[src/rtl/vga_frame_capture.sv]
// rtl/vga_frame_capture.sv - VGA pin receiver: locks to sync timing and streams active pixels
// Define VGA_CAP_CRC_EN to add a per-frame CRC-16-CCITT on o_frame_crc.
module vga_frame_capture #(
  parameter int COL_BITS = 4,
  parameter int WIDTH    = 640,
  parameter int HEIGHT   = 480,
  parameter int H_SYNC   = 96,
  parameter int H_BP     = 48,
  parameter int H_TOTAL  = 800,
  parameter int V_BP     = 33,
  parameter bit SYNC_POL = 1'b0,
  localparam int RW = $clog2(HEIGHT),
  localparam int CW = $clog2(WIDTH),
  localparam int PW = 3 * COL_BITS
) (
  input  logic                i_clk,
  input  logic                i_rst,
  input  logic                i_en,
  input  logic                i_hsync,
  input  logic                i_vsync,
  input  logic [COL_BITS-1:0] i_r,
  input  logic [COL_BITS-1:0] i_g,
  input  logic [COL_BITS-1:0] i_b,
  output logic                o_pix_valid,
  output logic [RW-1:0]       o_pix_row,
  output logic [CW-1:0]       o_pix_col,
  output logic [PW-1:0]       o_pix_rgb,
  output logic                o_frame_done,
  output logic                o_locked,
  output logic                o_err_line,
  output logic [15:0]         o_frame_crc
);
  localparam int HW        = $clog2(H_TOTAL + 1);
  localparam int LW        = $clog2(V_BP + 1);
  localparam int PIX_START = H_SYNC + H_BP;
  localparam int PIX_END   = PIX_START + WIDTH;

  typedef enum logic [2:0] {SEEK, VSYNC, VBP, ACTIVE, VFP} state_t;

  state_t        state;
  logic          hs_s, hs_d, vs_s, vs_d;
  logic [PW-1:0] rgb_s;
  logic [HW-1:0] hcnt, hpos;
  logic [LW-1:0] line_q;
  logic [RW-1:0] row_q;
  logic [CW-1:0] col;
  logic          last_q, gated_q;
  logic          hs_edge, vs_on, vs_edge, go_vsync, line_bad, pix_act, last_pix;

  // hpos is the horizontal position of the sample now held in the sync stage
  always_comb begin
    hs_edge  = (hs_s == SYNC_POL) && (hs_d != SYNC_POL);
    vs_on    = (vs_s == SYNC_POL);
    vs_edge  = vs_on && (vs_d != SYNC_POL);
    if (hs_edge)                    hpos = '0;
    else if (hcnt == HW'(H_TOTAL))  hpos = hcnt;
    else                            hpos = hcnt + 1'b1;
    col      = CW'(32'(hpos) - PIX_START);
    pix_act  = (state == ACTIVE) && (32'(hpos) >= PIX_START) && (32'(hpos) < PIX_END);
    last_pix = pix_act && (row_q == RW'(HEIGHT - 1)) && (col == CW'(WIDTH - 1));
    line_bad = hs_edge && (32'(hcnt) + 32'd1 != 32'(H_TOTAL));
    go_vsync = vs_edge && (state inside {SEEK, ACTIVE, VFP});
  end

`ifdef VGA_CAP_CRC_EN
  logic [15:0] crc_q;

  function automatic logic [15:0] crc_step(input logic [15:0] crc, input logic [PW-1:0] d);
    logic [15:0] c;
    logic        fb;
    c = crc;
    for (int i = PW - 1; i >= 0; i--) begin
      fb = c[15] ^ d[i];
      c  = {c[14:0], 1'b0} ^ (fb ? 16'h1021 : 16'h0000);
    end
    return c;
  endfunction
`else
  assign o_frame_crc = 16'h0000;
`endif

  always_ff @(posedge i_clk) begin
    if (i_rst) begin
      hs_s         <= ~SYNC_POL;
      hs_d         <= ~SYNC_POL;
      vs_s         <= ~SYNC_POL;
      vs_d         <= ~SYNC_POL;
      rgb_s        <= '0;
      hcnt         <= '0;
      line_q       <= '0;
      row_q        <= '0;
      state        <= SEEK;
      last_q       <= 1'b0;
      gated_q      <= 1'b0;
      o_pix_valid  <= 1'b0;
      o_pix_row    <= '0;
      o_pix_col    <= '0;
      o_pix_rgb    <= '0;
      o_frame_done <= 1'b0;
      o_locked     <= 1'b0;
      o_err_line   <= 1'b0;
`ifdef VGA_CAP_CRC_EN
      crc_q        <= 16'hFFFF;
      o_frame_crc  <= 16'h0000;
`endif
    end else begin
      hs_s         <= i_hsync;
      hs_d         <= hs_s;
      vs_s         <= i_vsync;
      vs_d         <= vs_s;
      rgb_s        <= {i_r, i_g, i_b};
      hcnt         <= hpos;
      o_pix_valid  <= pix_act && i_en;
      o_frame_done <= last_q;
      // a frame with any gated pixel is not reported as done
      last_q       <= last_pix && i_en && !gated_q && !go_vsync;
      if (pix_act && i_en) begin
        o_pix_row <= row_q;
        o_pix_col <= col;
        o_pix_rgb <= rgb_s;
      end
      if (pix_act && !i_en) gated_q <= 1'b1;
`ifdef VGA_CAP_CRC_EN
      if (pix_act && i_en) crc_q <= crc_step(crc_q, rgb_s);
      if (last_q) o_frame_crc <= crc_q;
      if (go_vsync) crc_q <= 16'hFFFF;
`endif
      if (go_vsync) begin
        state   <= VSYNC;
        gated_q <= 1'b0;
        if (state == ACTIVE) begin
          o_err_line <= 1'b1;
          o_locked   <= 1'b0;
        end
      end else if (o_locked && line_bad) begin
        state      <= SEEK;
        o_err_line <= 1'b1;
        o_locked   <= 1'b0;
      end else begin
        case (state)
          VSYNC: if (!vs_on) begin
            state  <= VBP;
            line_q <= '0;
          end
          VBP: if (hs_edge) begin
            if (32'(line_q) == V_BP - 1) begin
              state    <= ACTIVE;
              row_q    <= '0;
              o_locked <= 1'b1;
            end else begin
              line_q <= line_q + 1'b1;
            end
          end
          ACTIVE: begin
            if (hs_edge) row_q <= row_q + 1'b1;
            if (last_pix) state <= VFP;
          end
          SEEK, VFP: ;
          default: state <= SEEK;
        endcase
      end
    end
  end
endmodule
[config.mk]
export PLATFORM = ihp-sg13g2
export DESIGN_NAME = vga_frame_capture
export DESIGN_NICKNAME = d
export VERILOG_FILES = /design/src/rtl/vga_frame_capture.sv
export SDC_FILE = /design/constraint.sdc
export NUM_CORES = 1
export LEC_CHECK = 0
export BUFFER_PORTS_ARGS = -buffer_cell sg13g2_buf_1
export CORE_AREA = 22 22 157 134
export DETAILED_ROUTE_END_ITERATION = 10
export DIE_AREA = 0 0 179 156
export GPL_TIMING_DRIVEN = 0
export HOLD_SLACK_MARGIN = 0.12
export PLACE_DENSITY = 0.72
export SLEW_MARGIN = 10
export SYNTH_ARGS = -nofsm -noshare
export SYNTH_HDL_FRONTEND = slang
export SYNTH_SLANG_ARGS = --single-unit
[constraint.sdc]
create_clock -name i_clk -period 2.45 [get_ports i_clk]
set_clock_uncertainty 0.1 [all_clocks]
set_input_delay 0.3675 -clock i_clk [delete_from_list [all_inputs] [get_ports i_clk]]
set_output_delay 0.3675 -clock i_clk [all_outputs]
set_load 0.05 [all_outputs]
[ihp-sg13g2_excerpts/config.mk]
# From ihp-sg13g2/config.mk (excerpt)
# A value set with ?= is a default, which the design's own settings replace.
export DONT_USE_CELLS += \
sg13g2_lgcp_1 \
sg13g2_sighold \
sg13g2_slgcp_1 \
sg13g2_dfrbp_2
export MIN_ROUTING_LAYER    ?= Metal2
export MAX_ROUTING_LAYER    ?= Metal5
[ihp-sg13g2_excerpts/tech.lef]
# From ihp-sg13g2/lef/sg13g2_tech.lef (excerpt)
LAYER Metal2
  TYPE ROUTING ;
  DIRECTION VERTICAL ;
  PITCH 0.48 ;
  WIDTH 0.20 ;
END Metal2
LAYER Metal3
  TYPE ROUTING ;
  DIRECTION HORIZONTAL ;
  PITCH 0.42 ;
  WIDTH 0.20 ;
END Metal3
LAYER Metal4
  TYPE ROUTING ;
  DIRECTION VERTICAL ;
  PITCH 0.48 ;
  WIDTH 0.20 ;
END Metal4
LAYER Metal5
  TYPE ROUTING ;
  DIRECTION HORIZONTAL ;
  PITCH 0.42 ;
  WIDTH 0.20 ;
END Metal5
# From ihp-sg13g2/lef/sg13g2_stdcell.lef (excerpt)
SITE CoreSite
  CLASS CORE ;
  SIZE 0.48 BY 3.78 ;
END CoreSite
[ihp-sg13g2_excerpts/setRC.tcl]
# From ihp-sg13g2/setRC.tcl (excerpt)
# kohm/um and pF/um, for estimates until the routed wires are extracted.
set_layer_rc -layer Metal2 -resistance 2.53519E-03 -capacitance 1.69121E-04
set_layer_rc -layer Metal3 -resistance 1.54329E-03 -capacitance 1.82832E-04
set_layer_rc -layer Metal4 -resistance 6.31424E-04 -capacitance 1.66454E-04
set_layer_rc -layer Metal5 -resistance 6.84051E-04 -capacitance 8.57431E-05
set_wire_rc -signal -resistance 2.07259E-03 -capacitance 1.73072E-04
set_wire_rc -clock -resistance 2.48603E-03 -capacitance 1.44812E-04
[ihp-sg13g2_excerpts/cells.lib]
/* Parts of the Liberty data used for synthesis and timing (excerpt, values as in the source).
   Cells: for some kinds of gate, the type with the most total area after synthesis (run 1). It also
   covers part of the worst setup path after layout (run 1). Delay tables are given for some arcs of
   that path, cut to the rows and columns near its slews and loads. Where several tables fit an
   arc's edges, the slowest sets its delay; tables that set no delay on this path are left out.
   Other cells, attributes and tables are omitted. */
/* ihp-sg13g2/lib/sg13g2_stdcell_typ_1p20V_25C.lib */
library (sg13g2_stdcell_typ_1p20V_25C) {
  delay_model : table_lookup;
  capacitive_load_unit (1,pf);
  leakage_power_unit : "1pW";
  time_unit : "1ns";
  voltage_unit : "1V";
  nom_temperature : 25;
  nom_voltage : 1.2;
  operating_conditions (sg13g2_stdcell_typ_1p20V_25C) {
    process : 1;
    temperature : 25;
    voltage : 1.2;
  }
  lu_table_template (TIMING_DELAY_7x7ds1) {
    variable_1 : input_net_transition;
    variable_2 : total_output_net_capacitance;
  }
  cell (sg13g2_a21oi_1) {
    area : 9.072;
    cell_leakage_power : 114.477;
    pin (Y) {
      direction : "output";
      function : "!((A1*A2)+B1)";
    }
    pin (A1) {
      direction : "input";
      capacitance : 0.00301392;
      rise_capacitance : 0.00298592;
      fall_capacitance : 0.00304192;
    }
    pin (A2) {
      direction : "input";
      capacitance : 0.00304949;
      rise_capacitance : 0.00309582;
      fall_capacitance : 0.00300316;
    }
    pin (B1) {
      direction : "input";
      capacitance : 0.00287829;
      rise_capacitance : 0.0029488;
      fall_capacitance : 0.00280779;
    }
  }
  cell (sg13g2_a221oi_1) {
    area : 14.5152;
    pin (Y) {
      direction : "output";
      function : "!((A1*A2)+(B1*B2)+C1)";
      timing () {
        related_pin : "A1";
        timing_sense : negative_unate;
        timing_type : combinational;
        when : "(A2 * B1 * !B2 * !C1)";
        cell_rise (TIMING_DELAY_7x7ds1) {
          index_1 ("0.0966, 0.174, 0.3294");
          index_2 ("0.001, 0.0234");
          values ( \
            "0.135137, 0.3378", \
            "0.154811, 0.360753", \
            "0.183059, 0.401952" \
          );
        }
      }
    }
    pin (A1) {
      direction : "input";
      capacitance : 0.00296655;
      rise_capacitance : 0.00294125;
      fall_capacitance : 0.00299185;
    }
    pin (A2) {
      direction : "input";
      capacitance : 0.00300247;
      rise_capacitance : 0.00305076;
      fall_capacitance : 0.00295419;
    }
    pin (B1) {
      direction : "input";
      capacitance : 0.00292453;
      rise_capacitance : 0.00291621;
      fall_capacitance : 0.00293285;
    }
    pin (B2) {
      direction : "input";
      capacitance : 0.00302059;
      rise_capacitance : 0.00308525;
      fall_capacitance : 0.00295594;
    }
    pin (C1) {
      direction : "input";
      capacitance : 0.0028559;
      rise_capacitance : 0.00293337;
      fall_capacitance : 0.00277843;
    }
  }
  cell (sg13g2_and4_1) {
    area : 14.5152;
    pin (X) {
      direction : "output";
      function : "(A*B*C*D)";
      timing () {
        related_pin : "C";
        timing_sense : positive_unate;
        timing_type : combinational;
        cell_rise (TIMING_DELAY_7x7ds1) {
          index_1 ("0.0186, 0.0966, 0.174");
          index_2 ("0.001, 0.0234, 0.039");
          values ( \
            "0.135677, 0.218892, 0.264012", \
            "0.163985, 0.247489, 0.292928", \
            "0.185561, 0.270213, 0.315775" \
          );
        }
      }
    }
    pin (A) {
      direction : "input";
      capacitance : 0.00236977;
      rise_capacitance : 0.0023564;
      fall_capacitance : 0.00238314;
    }
    pin (B) {
      direction : "input";
      capacitance : 0.00249579;
      rise_capacitance : 0.00253026;
      fall_capacitance : 0.00246131;
    }
    pin (C) {
      direction : "input";
      capacitance : 0.00249119;
      rise_capacitance : 0.00253497;
      fall_capacitance : 0.00244741;
    }
    pin (D) {
      direction : "input";
      capacitance : 0.00249915;
      rise_capacitance : 0.00255237;
      fall_capacitance : 0.00244592;
    }
  }
  cell (sg13g2_buf_8) {
    area : 23.5872;
    pin (X) {
      direction : "output";
      function : "A";
      timing () {
        related_pin : "A";
        timing_sense : positive_unate;
        timing_type : combinational;
        cell_rise (TIMING_DELAY_7x7ds1) {
          index_1 ("0.0186, 0.0966, 0.174, 0.3294");
          index_2 ("0.001, 0.1872, 0.312");
          values ( \
            "0.0558704, 0.128711, 0.172578", \
            "0.0936785, 0.167695, 0.211413", \
            "0.118276, 0.194256, 0.23788", \
            "0.153844, 0.234287, 0.277558" \
          );
        }
      }
    }
    pin (A) {
      direction : "input";
      capacitance : 0.00856578;
      rise_capacitance : 0.00870885;
      fall_capacitance : 0.00842272;
    }
  }
  cell (sg13g2_dfrbpq_1) {
    area : 48.9888;
    cell_leakage_power : 510.516;
    pin (Q) {
      direction : "output";
      function : "IQ";
      timing () {
        related_pin : "CLK";
        timing_sense : non_unate;
        timing_type : rising_edge;
        cell_rise (TIMING_DELAY_7x7ds1) {
          index_1 ("0.0186, 0.0966, 0.174");
          index_2 ("0.001, 0.0234, 0.039, 0.0648");
          values ( \
            "0.156312, 0.221556, 0.264872, 0.336742", \
            "0.193883, 0.259702, 0.303134, 0.374646", \
            "0.219552, 0.28525, 0.328671, 0.400172" \
          );
        }
      }
    }
    pin (CLK) {
      direction : "input";
      capacitance : 0.00276968;
      rise_capacitance : 0.00296935;
      fall_capacitance : 0.00253673;
    }
    pin (D) {
      direction : "input";
      capacitance : 0.00141962;
      rise_capacitance : 0.00140953;
      fall_capacitance : 0.00142972;
    }
    pin (RESET_B) {
      direction : "input";
      capacitance : 0.00508666;
      rise_capacitance : 0.00509659;
      fall_capacitance : 0.00507838;
    }
    ff (IQ,IQN) {
      clear : "RESET_B'";
      clocked_on : "CLK";
      next_state : "D";
    }
  }
  cell (sg13g2_nand2b_1) {
    area : 9.072;
    cell_leakage_power : 128.618;
    pin (Y) {
      direction : "output";
      function : "!(!A_N*B)";
    }
    pin (A_N) {
      direction : "input";
      capacitance : 0.00224218;
      rise_capacitance : 0.0022721;
      fall_capacitance : 0.00221226;
    }
    pin (B) {
      direction : "input";
      capacitance : 0.00302537;
      rise_capacitance : 0.00314371;
      fall_capacitance : 0.00290704;
    }
  }
  cell (sg13g2_nand4_1) {
    area : 10.8864;
    pin (Y) {
      direction : "output";
      function : "!(A*B*C*D)";
      timing () {
        related_pin : "B";
        timing_sense : negative_unate;
        timing_type : combinational;
        cell_fall (TIMING_DELAY_7x7ds1) {
          index_1 ("0.0186, 0.0966, 0.174");
          index_2 ("0.001, 0.0234");
          values ( \
            "0.0712232, 0.249198", \
            "0.0971045, 0.281225", \
            "0.115536, 0.311595" \
          );
        }
      }
    }
    pin (A) {
      direction : "input";
      capacitance : 0.00287103;
      rise_capacitance : 0.00290247;
      fall_capacitance : 0.00283958;
    }
    pin (B) {
      direction : "input";
      capacitance : 0.00301034;
      rise_capacitance : 0.00310698;
      fall_capacitance : 0.00291369;
    }
    pin (C) {
      direction : "input";
      capacitance : 0.00302907;
      rise_capacitance : 0.00313842;
      fall_capacitance : 0.00291972;
    }
    pin (D) {
      direction : "input";
      capacitance : 0.00299934;
      rise_capacitance : 0.00312127;
      fall_capacitance : 0.00287742;
    }
  }
  cell (sg13g2_o21ai_1) {
    area : 9.072;
    cell_leakage_power : 126.64;
    pin (Y) {
      direction : "output";
      function : "!((A1+A2)*B1)";
    }
    pin (A1) {
      direction : "input";
      capacitance : 0.00337155;
      rise_capacitance : 0.00346418;
      fall_capacitance : 0.00327892;
    }
    pin (A2) {
      direction : "input";
      capacitance : 0.0033406;
      rise_capacitance : 0.00352754;
      fall_capacitance : 0.00315366;
    }
    pin (B1) {
      direction : "input";
      capacitance : 0.00320963;
      rise_capacitance : 0.00329962;
      fall_capacitance : 0.00311964;
    }
  }
  cell (sg13g2_or4_1) {
    area : 14.5152;
    pin (X) {
      direction : "output";
      function : "(A+B+C+D)";
      timing () {
        related_pin : "D";
        timing_sense : positive_unate;
        timing_type : combinational;
        cell_rise (TIMING_DELAY_7x7ds1) {
          index_1 ("0.0966, 0.174, 0.3294");
          index_2 ("0.001, 0.0234, 0.039");
          values ( \
            "0.0945454, 0.161884, 0.205527", \
            "0.11793, 0.186683, 0.230225", \
            "0.150864, 0.222901, 0.266401" \
          );
        }
      }
    }
    pin (A) {
      direction : "input";
      capacitance : 0.00258785;
      rise_capacitance : 0.00260102;
      fall_capacitance : 0.00257468;
    }
    pin (B) {
      direction : "input";
      capacitance : 0.00249715;
      rise_capacitance : 0.00253225;
      fall_capacitance : 0.00246206;
    }
    pin (C) {
      direction : "input";
      capacitance : 0.00246439;
      rise_capacitance : 0.00251537;
      fall_capacitance : 0.00241342;
    }
    pin (D) {
      direction : "input";
      capacitance : 0.00238229;
      rise_capacitance : 0.00248657;
      fall_capacitance : 0.00227801;
    }
  }
}
### Word-level counts from Yosys, hierarchy flattened

Index checks and enable logic that the tools add are counted.

* magnitude comparators: 2
* bitwise gates (word level): 5
* add/subtract/negate cells: 5
* shifts and indexed selects: 0
* muxes and demuxes: 26
* eq/ne operators: 21
* multipliers: 0
* reduce and logical (&&, ||, !) cells: 34
* div/mod/pow operators: 0

Operator list (count)
* 9-bit two-way mux: 3
* 10-bit == test (second input constant): 2
* 10-bit two-way mux: 2
* 6-bit two-way mux: 3
* 9-bit case mux with 2 select lines: 1
* 1-bit logical AND: 14
* 3-bit two-way mux: 4
* 2-bit != test (second input constant): 6
* 4-bit != test (second input constant): 3
* 3-bit case mux with 4 select lines: 1
* 6-bit case mux with 2 select lines: 1
* 6-bit AND reduction: 2
* 3-bit nonzero test: 4
* 10-bit by 1-bit adder with 11-bit output (second input constant): 1
* 1-bit two-way mux: 11
* 11-bit by 10-bit != test with 1-bit output (second input constant): 1
* 10-bit by 1-bit adder with 10-bit output (second input constant): 1
* 10-bit by 8-bit greater-or-equal comparator with 1-bit output (second input constant): 1
* 10-bit < comparator (second input constant): 1
* 5-bit AND reduction: 2
* 10-bit by 8-bit subtractor with 10-bit output (second input constant): 1
* 9-bit by 1-bit adder with 9-bit output (second input constant): 1
* 9-bit == test (second input constant): 1
* 6-bit by 1-bit adder with 6-bit output (second input constant): 1
* 15 further kinds: 25

* bits in latches: 0
* bits in registers: 81
* logic and storage cells: 112
* memories: 0
* output and inout bits: 51
* ROM bits: 0
* bits in writable memories: 0

### Longest topological paths before layout

Gate-level depths: netlist (run 1).

* depth in word-level cells: 12
* mapped depth: 9

### Worst setup path after synthesis (run 1)

No wires, ideal clock.

* kind: register -> register
* start point: reg hcnt[2]
* end point: reg o_pix_col[7]
* data arrival time: 1.332 ns
* period minus slack after synthesis: 1.558 ns
* cell stages (with the launch flop): 10
* path slack: 0.892 ns
* path through: dfrbpq_1 -> and4_1 -> buf_8 -> or4_1 -> nand4_1 -> a221oi_1 -> buf_2 -> buf_8 -> nand4_1 -> a21oi_1

* word-level cells in the longest chain between the ends: 7

Ends and longest elaborated chain
* start, declared: RTL line 43 `logic [HW-1:0] hcnt, hpos;`
* start signal, assigned: RTL line 112 `hcnt <= hpos;`
* 10-bit by 1-bit adder with 10-bit output / 10-bit == test (equally long branches): RTL line 57, 56
* 10-bit two-way mux *: RTL line 56 `else if (hcnt == HW'(H_TOTAL)) hpos = hcnt;`
* 10-bit two-way mux *: RTL line 55 `if (hs_edge) hpos = '0;`
* 10-bit by 8-bit greater-or-equal comparator with 1-bit output: RTL line 59 `pix_act = (state == ACTIVE) && (32'(hpos) >= PIX_START) && (32'(hpos) < PIX_END);`
* 1-bit logical AND (2 in a row): RTL line 59
* 1-bit logical AND: RTL line 117 `if (pix_act && i_en) begin`
* end signal, assigned: RTL line 119 `o_pix_col <= col;`
* end, declared: RTL line 26 `output logic [CW-1:0] o_pix_col,`

Every way passes the cells marked *; elsewhere a longest branch is shown, timed or not.
A chain may end at the register's enable or synchronous reset.

### Worst setup path in the final report (run 1)

Same ends and word-level chain as after synthesis.

### Cells and area after synthesis (run 1), for the excerpt's cell types

Cells by type
* dfrbpq_1: count 81, area 3968.1 µm²
* a21oi_1: count 44, area 399.2 µm²
* nand2b_1: count 43, area 390.1 µm²
* o21ai_1: count 26, area 235.9 µm²
* nand4_1: count 10, area 108.9 µm²
* a221oi_1: count 5, area 72.6 µm²
* or4_1: count 5, area 72.6 µm²
* buf_8: count 3, area 70.8 µm²
* and4_1: count 2, area 29.0 µm²
* types not in the excerpt (22): count 212, area 1825.1 µm²
* all cells: count 431, area 7172.1 µm²

### Worst setup path after layout (run 1), arc by arc

Loads are pin plus wire capacitance. Wire resistance can move a delay away from a plain table lookup.

* kind: register -> register
* launch clock arrival: 0.3357 ns

Arc by arc
* dfrbpq_1: timing arc CLK->Q, edge in and out rise->rise, wire delay to the input 0.0000 ns, input transition 0.0340 ns, fanout 6, output load 0.0302 pF, arc delay 0.2479 ns
* and4_1: timing arc C->X, edge in and out rise->rise, wire delay to the input 0.0004 ns, input transition 0.1282 ns, fanout 1, output load 0.0092 pF, arc delay 0.2037 ns
* buf_8: timing arc A->X, edge in and out rise->rise, wire delay to the input 0.0001 ns, input transition 0.0617 ns, fanout 2, output load 0.0067 pF, arc delay 0.0790 ns
* buf_1: timing arc A->X, edge in and out rise->rise, wire delay to the input 0.0000 ns, input transition 0.0192 ns, fanout 8, output load 0.0392 pF, arc delay 0.1593 ns
* or4_1: timing arc D->X, edge in and out rise->rise, wire delay to the input 0.0004 ns, input transition 0.1647 ns, fanout 2, output load 0.0083 pF, arc delay 0.1374 ns
* nand4_1: timing arc B->Y, edge in and out rise->fall, wire delay to the input 0.0000 ns, input transition 0.0483 ns, fanout 3, output load 0.0148 pF, arc delay 0.1918 ns
* a221oi_1: timing arc A1->Y, edge in and out fall->rise, wire delay to the input 0.0002 ns, input transition 0.1971 ns, fanout 1, output load 0.0051 pF, arc delay 0.1973 ns
* buf_2: timing arc A->X, edge in and out rise->rise, wire delay to the input 0.0000 ns, input transition 0.1326 ns, fanout 2, output load 0.0129 pF, arc delay 0.1234 ns
* buf_1: timing arc A->X, edge in and out rise->rise, wire delay to the input 0.0001 ns, input transition 0.0410 ns, fanout 8, output load 0.0498 pF, arc delay 0.1985 ns
* buf_8: timing arc A->X, edge in and out rise->rise, wire delay to the input 0.0004 ns, input transition 0.2074 ns, fanout 3, output load 0.0113 pF, arc delay 0.1302 ns
* buf_1: timing arc A->X, edge in and out rise->rise, wire delay to the input 0.0000 ns, input transition 0.0286 ns, fanout 8, output load 0.0381 pF, arc delay 0.1604 ns
* nand4_1: timing arc C->Y, edge in and out rise->fall, wire delay to the input 0.0006 ns, input transition 0.1604 ns, fanout 1, output load 0.0035 pF, arc delay 0.1410 ns
* a21oi_1: timing arc A2->Y, edge in and out fall->rise, wire delay to the input 0.0000 ns, input transition 0.1017 ns, fanout 1, output load 0.0029 pF, arc delay 0.0961 ns

* data arrival time: 2.4038 ns
* data required time: 2.5596 ns
* path slack: 0.1557 ns

==> results of run 1 <==
## synthesized netlist by cell type, types with 5 or more instances
cell | number | area, µm²
dfrbpq_1 | 81 | 3970
nand2_1 | 45 | 327
a21oi_1 | 44 | 399
nand2b_1 | 43 | 390
buf_1 | 27 | 196
nor2_1 | 27 | 196
o21ai_1 | 26 | 236
nor2b_1 | 17 | 154
nor3_1 | 14 | 127
inv_1 | 13 | 70.8
nand4_1 | 10 | 109
and2_1 | 9 | 81.6
nand3_1 | 8 | 72.6
or2_1 | 8 | 72.6
a22oi_1 | 6 | 65.1
buf_2 | 6 | 54.4
nand3b_1 | 6 | 76.2
a221oi_1 | 5 | 72.6
and3_1 | 5 | 63.5
or4_1 | 5 | 72.6
xor2_1 | 5 | 72.6
## cell families (layout without fill, tap and decap cells)
group / Yosys count / after routing / synth area share (%)
XOR/XNOR: 9 / 9 / 1.82
AND/OR/NAND/NOR: 206 / 206 / 25.8
other: 2 / 97 / 0.202
flip-flops: 81 / 81 / 55.3
AO/OA/AOI/OAI: 83 / 83 / 11.1
buffers and inverters: 49 / 171 / 5.46
multiplexers: 1 / 1 / 0.253
## metal layers
| metal | vias up | track usage [%] | part of all wire, % |
|---|---|---|---|
| Metal5 | - | 0 | 0.26 |
| Metal4 | 4 | 0.115 | 3.1 |
| Metal3 | 68 | 10.9 | 42 |
| Metal2 | 1503 | 18.6 | 55 |
| Metal1 | 1834 | - | - |
## registers in the layout, summed over array words and instances, names as in the netlist, 3 cells and up
name       cells
hcnt          10
line_q         6
o_pix_col     10
o_pix_rgb     12
o_pix_row      9
rgb_s         12
row_q          9
state          3
## through the flow
step	power [mW]	instance area (µm²)	utilization (%)	instances
6_report	2.80	9120	61.7	648
5_1_grt	2.89	9120	61.7	648
4_1_cts	2.81	9090	61.5	645
3_5_place_dp	1.93	8390	56.8	599
3_3_place_gp	1.92	8230	55.7	577
2_1_floorplan	1.90	7860	-	526
## worst max-delay path: stages (launching register included)
cell and delay, ps:
dfrbpq_1 250, and4_1 200, buf_8 80, buf_1 160, or4_1 140, nand4_1 190
a221oi_1 200, buf_2 120, buf_1 200, buf_8 130, buf_1 160, nand4_1 140
a21oi_1 100
## power by group through the flow
| stage | Combinational (mW) | Clock [mW] | Sequential [mW] |
|---|---|---|---|
| 6_report | 0.120 | 0.872 | 1.81 |
| 5_1_grt | 0.133 | 0.948 | 1.81 |
| 4_1_cts | 0.116 | 0.891 | 1.81 |
| 3_5_place_dp | 0.102 | 0 | 1.83 |
| 3_3_place_gp | 0.0959 | 0 | 1.83 |
| 2_1_floorplan | 0.0781 | 0 | 1.82 |
## final cells by class
cell class | count | share of cell area, %
Tie cell | 97 | 7.72
Sequential cell | 81 | 43.5
Buffer | 36 | 3.52
Clock buffer | 17 | 4.30
Multi-Input combinational cell | 299 | 30.7
Clock inverter | 15 | 0.896
Inverter | 13 | 0.776
Timing Repair Buffer | 90 | 8.58
## cell usage in the layout, fill, tap and decap left out
master / n
buf_1: 102
dfrbpq_1: 81
tiehi: 81
nand2_1: 45
a21oi_1: 44
nand2b_1: 43
inv_1: 28
nor2_1: 27
o21ai_1: 26
buf_8: 19
nor2b_1: 17
tielo: 16
nor3_1: 14
dlygate4sd3_1: 14
nand4_1: 10
and2_1: 9
nand3_1: 8
or2_1: 8
buf_2: 7
nand3b_1: 6
a22oi_1: 6
or4_1: 5
and3_1: 5
a221oi_1: 5
xor2_1: 5
xnor2_1: 4
nor4_1: 4
and4_1: 2
or3_1: 2
a21o_1: 2
mux2_1: 1
nand2_2: 1
buf_4: 1
## what timing repair did
action,in CTS,in global routing
hold endpoints to repair,14,0
setup buffers,0,3
hold buffers,14,0
setup endpoints to repair,0,6
## worst max path at each step
stage                   end  cells past startpoint
3_5_place_dp   o_pix_col[7]                     12
6_report       o_pix_col[7]                     12
5_1_grt        o_pix_col[7]                     12
3_3_place_gp       row_q[4]                      7
4_1_cts        o_pix_col[7]                     12
2_1_floorplan  o_pix_col[7]                      9
==> impl_metrics.toml, run 1 <==
[run_status]
outcome = "finished with violations"
violations = "fanout limit"

[power]
p_sw_share_pct = 16.0
p_int_mw = 2.35
p_sw_mw = 0.448
pwr-share-comb_pct = 4.3
ir_drop_mv = 4.17
clockPowerShare_pct = 31.2
power.density_mw_per_mm2 = 307
seq_power_share_pct = 64.6
p_leak_nw = 393

[sta]
setup_viol = 0
finalSetupTns_ps = 0
whs_ps = 147
drv_fanout = 1
hold_violations = 0
worst_slack_ps = 156
finalMaxSlewViolations = 0
relSlewSlack_pct = 83.1
rsz0062_at_grt = "no"
fin_crit_ps = 2290
worst_pin_slew_ps = 425
fmax_mhz = 436
fin_crit_sh_pct = 93.6

[routing]
firstDrtPassIters = 4
wirelength_metal2_mm = 7.75
wl_mm = 14.1
vias = 3409
wl_metal3_mm = 5.91
first_iter_violations = 152
avgViaCountPerCell = 5.26
remaining_drc_errors = 0
antenna_left = 0
wl_metal4_um = 433
wl_per_cell_um = 21.8

[floorplanning]
die_y_um = 156
ios = 68
dieArea_mm2 = 0.0279
rows = 29
core_area_mm2 = 0.0148
initial_core_util_pct = 48.5
die_w_um = 179
nWellTaps = 0

[worst_setup_path]
ff2ff_path_depth = 12
reg2reg_from = "hcnt[2]"
end_kind = "flip-flop"
crit_fanout = 8
rrSetupSlack_ps = 160
crit_type = "flip-flop to flip-flop"
critPathLaunchType = "flip-flop"
startpoint = "hcnt[2]"
cp_data_arrival_time_ps = 2400
r2r-end = "o_pix_col[7]"
cp.required_ps = 2560

[yosys]
ys_seq_area_share_pct = 55.3
synth.avg_cell_area_um2 = 16.6
synth_area_mm2 = 0.00717
synthCells = 431
synth-main-ff-cell = "dfrbpq_1"
synth-seq-cells = 81
synth_cell_type_count = 31
yosysWarnings = 1

[cells_and_area]
nFillCells = 788
drive_above_1_share_pct = 4.32
diodes = 0
seq_area_mm2 = 0.00397
multi_input_comb_area_mm2 = 0.00280
area_growth_pct = 27.1
finalNetCount = 652

[clock_tree]
post_cts_resized = 0
root_buffer = "buf_4"
clkSinkCount = 81
clk_latency_ps = 340
path_clk_slew_ps = 30
cts_tree = "built"
cts_made_buffers = 17
cts_max_level = 4
cts_buffer_depth = 2

[global_route]
antenna_found_initial = 0
grt_pass1_vias = 3506
grt_max_degree = 17
overflow = 0
grt_pass1_wl_mm = 22.4
track_usage_pct = 7.17

[place]
dp_hpwl_mm = 10.9
routabilityCongestion = 0.520
portBuffers = 51
pre_cts_slack_ps = 119

[flow_run]
drv_cap = 0

[hold_path]
hold_path_class = "primary input to flip-flop"
min-delay-start = "i_en"
min_to = "last_q"
hold_depth = 3
Power figures use the tool's default switching activity.
==> run 2, diff against run 1 <==
- clock period: 2.45 -> 2.2 ns (I/O delays scaled with it)
==> impl_metrics.toml, run 2 (synthesized netlist as in run 1, its figures left out) <==
[place]
dpl-instance-area_mm2 = 0.00839
portBuffers = 51
post-place-cells = 599
dp_hpwl_mm = 10.9
pre_cts_slack_ps = -131
routabilityCongestion = 0.520

[sta]
rsz0062_at_grt = "no"
worst_slack_ps = 109
fin_crit_sh_pct = 95.0
hold_violations = 0
finalMaxSlewViolations = 0
finalSetupTns_ps = 0
drv_fanout = 1
fin_crit_ps = 2090
worst_pin_slew_ps = 436
fmax_mhz = 478
setup_viol = 0
relSlewSlack_pct = 82.6

[cells_and_area]
nFillCells = 779
diodes = 0
top_regs = "o_pix_rgb x12, rgb_s x12"
layout_commonest_cell = "buf_1"
area_growth_pct = 27.5
finalNetCount = 654
fin_cells = 650
drive_above_1_share_pct = 4.92
fin_area_mm2 = 0.00915
final_cell_mix = "99 x buf_1, 81 x dfrbpq_1, 81 x tiehi"

[routing]
vias = 3422
antenna_left = 0
first_iter_violations = 154
wl_per_cell_um = 22.0
wl_mm = 14.3
remaining_drc_errors = 0
firstDrtPassIters = 4
avgViaCountPerCell = 5.26

[power]
p_sw_mw = 0.497
p_total_mw = 3.12
p_sw_share_pct = 15.9
p_leak_nw = 393
pwr-share-comb_pct = 4.3
power.density_mw_per_mm2 = 341
p_int_mw = 2.62
seq_power_share_pct = 64.6
ir_drop_mv = 4.63
clockPowerShare_pct = 31.1

[worst_setup_path]
cp.required_ps = 2300
ff2ff_path_depth = 12
r2r-end = "o_pix_col[7]"
critPathLaunchType = "flip-flop"
crit_type = "flip-flop to flip-flop"
reg2reg_from = "hcnt[2]"
cp_data_arrival_time_ps = 2190
crit_fanout = 8
end_kind = "flip-flop"
rrSetupSlack_ps = 110

[floorplanning]
die_y_um = 156
die_w_um = 179
initial_core_util_pct = 48.5
nWellTaps = 0
core_area_mm2 = 0.0148
dieArea_mm2 = 0.0279
ios = 68
rows = 29

[global_route]
grt_max_degree = 17
grt_pass1_wl_mm = 22.6
overflow = 0
antenna_found_initial = 0
track_usage_pct = 7.23
grt_pass1_vias = 3529

[clock_tree]
clkSinkCount = 81
clk_latency_ps = 330
root_buffer = "buf_4"
cts_max_level = 4
cts_tree = "built"
cts_buffer_depth = 2
path_clk_slew_ps = 30
cts_made_buffers = 17

[hold_path]
hold_path_class = "flip-flop to flip-flop"
min-delay-start = "last_q"
min_to = "o_frame_done"
hold_depth = 1

[run_status]
outcome = "finished with violations"
violations = "fanout limit"

[flow_run]
drv_cap = 0
## run 2: per-layer routing
metal	GRT usage, %	wire [µm]
Metal4	0.115	344
Metal5	0	32
Metal3	10.9	5970
Metal2	18.8	7960
## run 2: how the worst max path moves through the flow
stage	start	end	slack (ps)	cells past startpoint
final	hcnt[2]	o_pix_col[7]	110	12
after global routing	hcnt[3]	o_pix_col[7]	10	12
after CTS	hcnt[3]	o_pix_col[7]	50	12
after detailed placement	hcnt[3]	o_pix_col[7]	-130	12
after global placement	hcnt[2]	row_q[4]	390	7
after floorplan	hcnt[2]	o_pix_col[7]	640	9
## run 2: layout make-up
type | instances | area (µm²) | area share (%)
Tie cell | 97 | 704 | 7.70
Multi-Input combinational cell | 299 | 2800 | 30.6
Sequential cell | 81 | 3970 | 43.4
Inverter | 13 | 70.8 | 0.774
Buffer | 36 | 321 | 3.51
Clock inverter | 15 | 81.6 | 0.893
Timing Repair Buffer | 92 | 813 | 8.89
Clock buffer | 17 | 392 | 4.28
## run 2: worst max-delay path: stages (launching register included)
cell,delay [ps]
dfrbpq_1,240
and4_1,200
buf_8,80
buf_2,110
or4_1,110
nand4_1,160
a221oi_1,180
buf_2,120
buf_2,140
buf_8,100
buf_2,120
nand4_1,150
a21oi_1,130
## run 2: through the flow
stage / util, % / hold slack, ps
after global placement: 55.7 / 152
after detailed placement: 56.8 / 151
after CTS: 61.8 / 161
after floorplan: - / 138
final: 61.9 / 160
after global routing: 61.9 / 164
## run 2: power groups by stage
stage          Clock, mW  Combinational (mW)  Sequential, mW
3_3_place_gp           0               0.107            2.03
2_1_floorplan          0              0.0870            2.03
3_5_place_dp           0               0.114            2.03
5_1_grt             1.06               0.149            2.01
4_1_cts            0.992               0.130            2.01
6_report           0.969               0.135            2.01
## run 2: repair_timing
action                                 4_1_cts  5_1_grt
setup endpoints to repair                   25       20
gates resized for setup                      1        3
endpoints found under the hold margin       15        0
hold buffers                                15        0
pin swaps                                    1        0
setup buffers                                3        1
==> run 3, diff against run 2 <==
--- a/config.mk
+++ b/config.mk
@@ -8,8 +8,7 @@
 export BUFFER_PORTS_ARGS = -buffer_cell sg13g2_buf_1
-export CORE_AREA = 22 22 157 134
+export CORE_AREA = 22 22 143 146
 export DETAILED_ROUTE_END_ITERATION = 10
-export DIE_AREA = 0 0 179 156
-export GPL_TIMING_DRIVEN = 0
+export DIE_AREA = 0 0 165 168
 export HOLD_SLACK_MARGIN = 0.12
-export PLACE_DENSITY = 0.72
+export PLACE_DENSITY = 0.73
 export SLEW_MARGIN = 10
==> constraint.sdc (replaced) <==
create_clock -name i_clk -period 2.2 [get_ports i_clk]
set_clock_uncertainty 0.1 [all_clocks]
set_input_delay 0.22 -clock i_clk [delete_from_list [all_inputs] [get_ports i_clk]]
set_output_delay 0.22 -clock i_clk [all_outputs]
set_load 0.05 [all_outputs]
==> impl_metrics.toml, run 3 (synthesized netlist as in run 1, its figures left out) <==
[worst_setup_path]
slowest_delay_ps = 290
end_kind = "flip-flop"
crit_type = "flip-flop to flip-flop"
crit_buf_inv = 3
critPathLaunchType = "flip-flop"
crit_family = "buffers and inverters"
cp.required_ps = 2300
path_cells = "buf_1 > nand4_1 > o21ai_1 > nand3_1 > a221oi_1 > buf_1 > buf_1 > nand2_1 > o21ai_1"
cp_data_arrival_time_ps = 2030
timing.critical_path.mode_cell = "buf_1"
slowest_stage = "nand4_1"
crit_fanout = 8

[clock_tree]
cts_hold_buffers = 17
cts_buffer_depth = 2
root_buffer = "buf_4"
postCtsSetupRepairBufs = 0
path_clk_slew_ps = 30
cts_max_level = 4
clk_latency_ps = 330
post_cts_resized = 0
clkSinkCount = 81
cts_made_buffers = 17
cts_tree = "built"

[routing]
wl_mm = 12.7
wl_per_cell_um = 20.5
avgViaCountPerCell = 5.29
vias = 3272
first_iter_violations = 138
remaining_drc_errors = 0
firstDrtPassIters = 4
antenna_left = 0

[sta]
fin_crit_ps = 1930
finalMaxSlewViolations = 0
relSlewSlack_pct = 84.0
rsz0062_at_grt = "no"
drv_fanout = 1
hold_violations = 0
fin_crit_sh_pct = 87.9
finalSetupTns_ps = 0
worst_pin_slew_ps = 400
setup_viol = 0
fmax_mhz = 517

[place]
routabilityCongestion = 0.513
dp_hpwl_mm = 9.58
portBuffers = 51

[global_route]
grt_pass1_wl_mm = 20.2
grt_pass1_vias = 3291
track_usage_pct = 6.40
grt_max_degree = 17
antenna_found_initial = 0
overflow = 0

[cells_and_area]
post-route-util_pct = 60.9
seq_area_mm2 = 0.00397
nFillCells = 788
multi_input_comb_area_mm2 = 0.00280
top_regs = "o_pix_rgb x12, rgb_s x12"
final_cell_mix = "81 x dfrbpq_1, 81 x tiehi, 80 x buf_1"
drive_above_1_share_pct = 2.91
diodes = 0
area_growth_pct = 23.7
finalNetCount = 623

[run_status]
violations = "fanout limit"
outcome = "finished with violations"

[floorplanning]
core_area_mm2 = 0.0146
die_w_um = 165
die_y_um = 168
initial_core_util_pct = 49.2
nWellTaps = 0
ios = 68
rows = 32
dieArea_mm2 = 0.0277

[hold_path]
hold_path_class = "flip-flop to flip-flop"

[power]
power.density_mw_per_mm2 = 349
ir_drop_mv = 5.92
p_leak_nw = 391

[flow_run]
drv_cap = 0
[run 3: cell count changes in the layout (fill, tap and decap cells not counted), sizes merged]
cell         before  now
buf             130   97
dlygate4sd3      15   17
[run 3: per-layer routing]
layer   GRT usage (%)  part of all wire, %  routed length, µm  vias to the layer above
Metal3           9.45                   42               5300                       86
Metal2           16.8                   55               6940                     1403
Metal5              0                 0.19                 24                        -
Metal1              -                    -                  -                     1781
Metal4         0.0976                  3.2                401                        2
[run 3: layout make-up]
class,instances,area share [%]
clock buffers,17,4.42
repair buffers,97,9.67
tie cells,97,7.93
multi-input cells,299,31.5
flip-flops and latches,81,44.7
clock inverters,15,0.920
inverters,13,0.798
[run 3: worst paths after layout]
path / endpoint / depth (start not counted) / start / slack, ps
min reg2reg: o_frame_done / 1 / last_q / 160
max: o_pix_col[1] / 9 / hcnt[5] / 270
max reg2reg: o_pix_col[1] / 9 / hcnt[5] / 270
min: o_frame_done / 1 / last_q / 160
[run 3: per-stage QoR]
step / hold slack (ps) / power (mW) / setup slack, ps / area, µm² / std cells
finish: 163 / 3.10 / 266 / 8870 / 619
global placement: 155 / 2.13 / 361 / 8120 / 570
floorplan: 138 / 2.12 / 642 / 7860 / 526
detailed placement: 155 / 2.14 / 288 / 8120 / 570
global route: 168 / 3.20 / 93.7 / 8870 / 619
CTS: 162 / 3.13 / 277 / 8870 / 619
[run 3: worst reg2reg max path, stage delays in order (launching register included)]
cell and delay (ps):
dfrbpq_1 220, buf_1 150, nand4_1 290, o21ai_1 160, nand3_1 130, a221oi_1 210
buf_1 200, buf_1 210, nand2_1 80, o21ai_1 50
[run 3: where the power goes]
group	internal (mW)	switching [mW]	total, mW
Combinational	0.0427	0.0819	0.125
Clock	0.568	0.394	0.963
Sequential	2.00	0.00851	2.01
Total	2.62	0.485	3.10
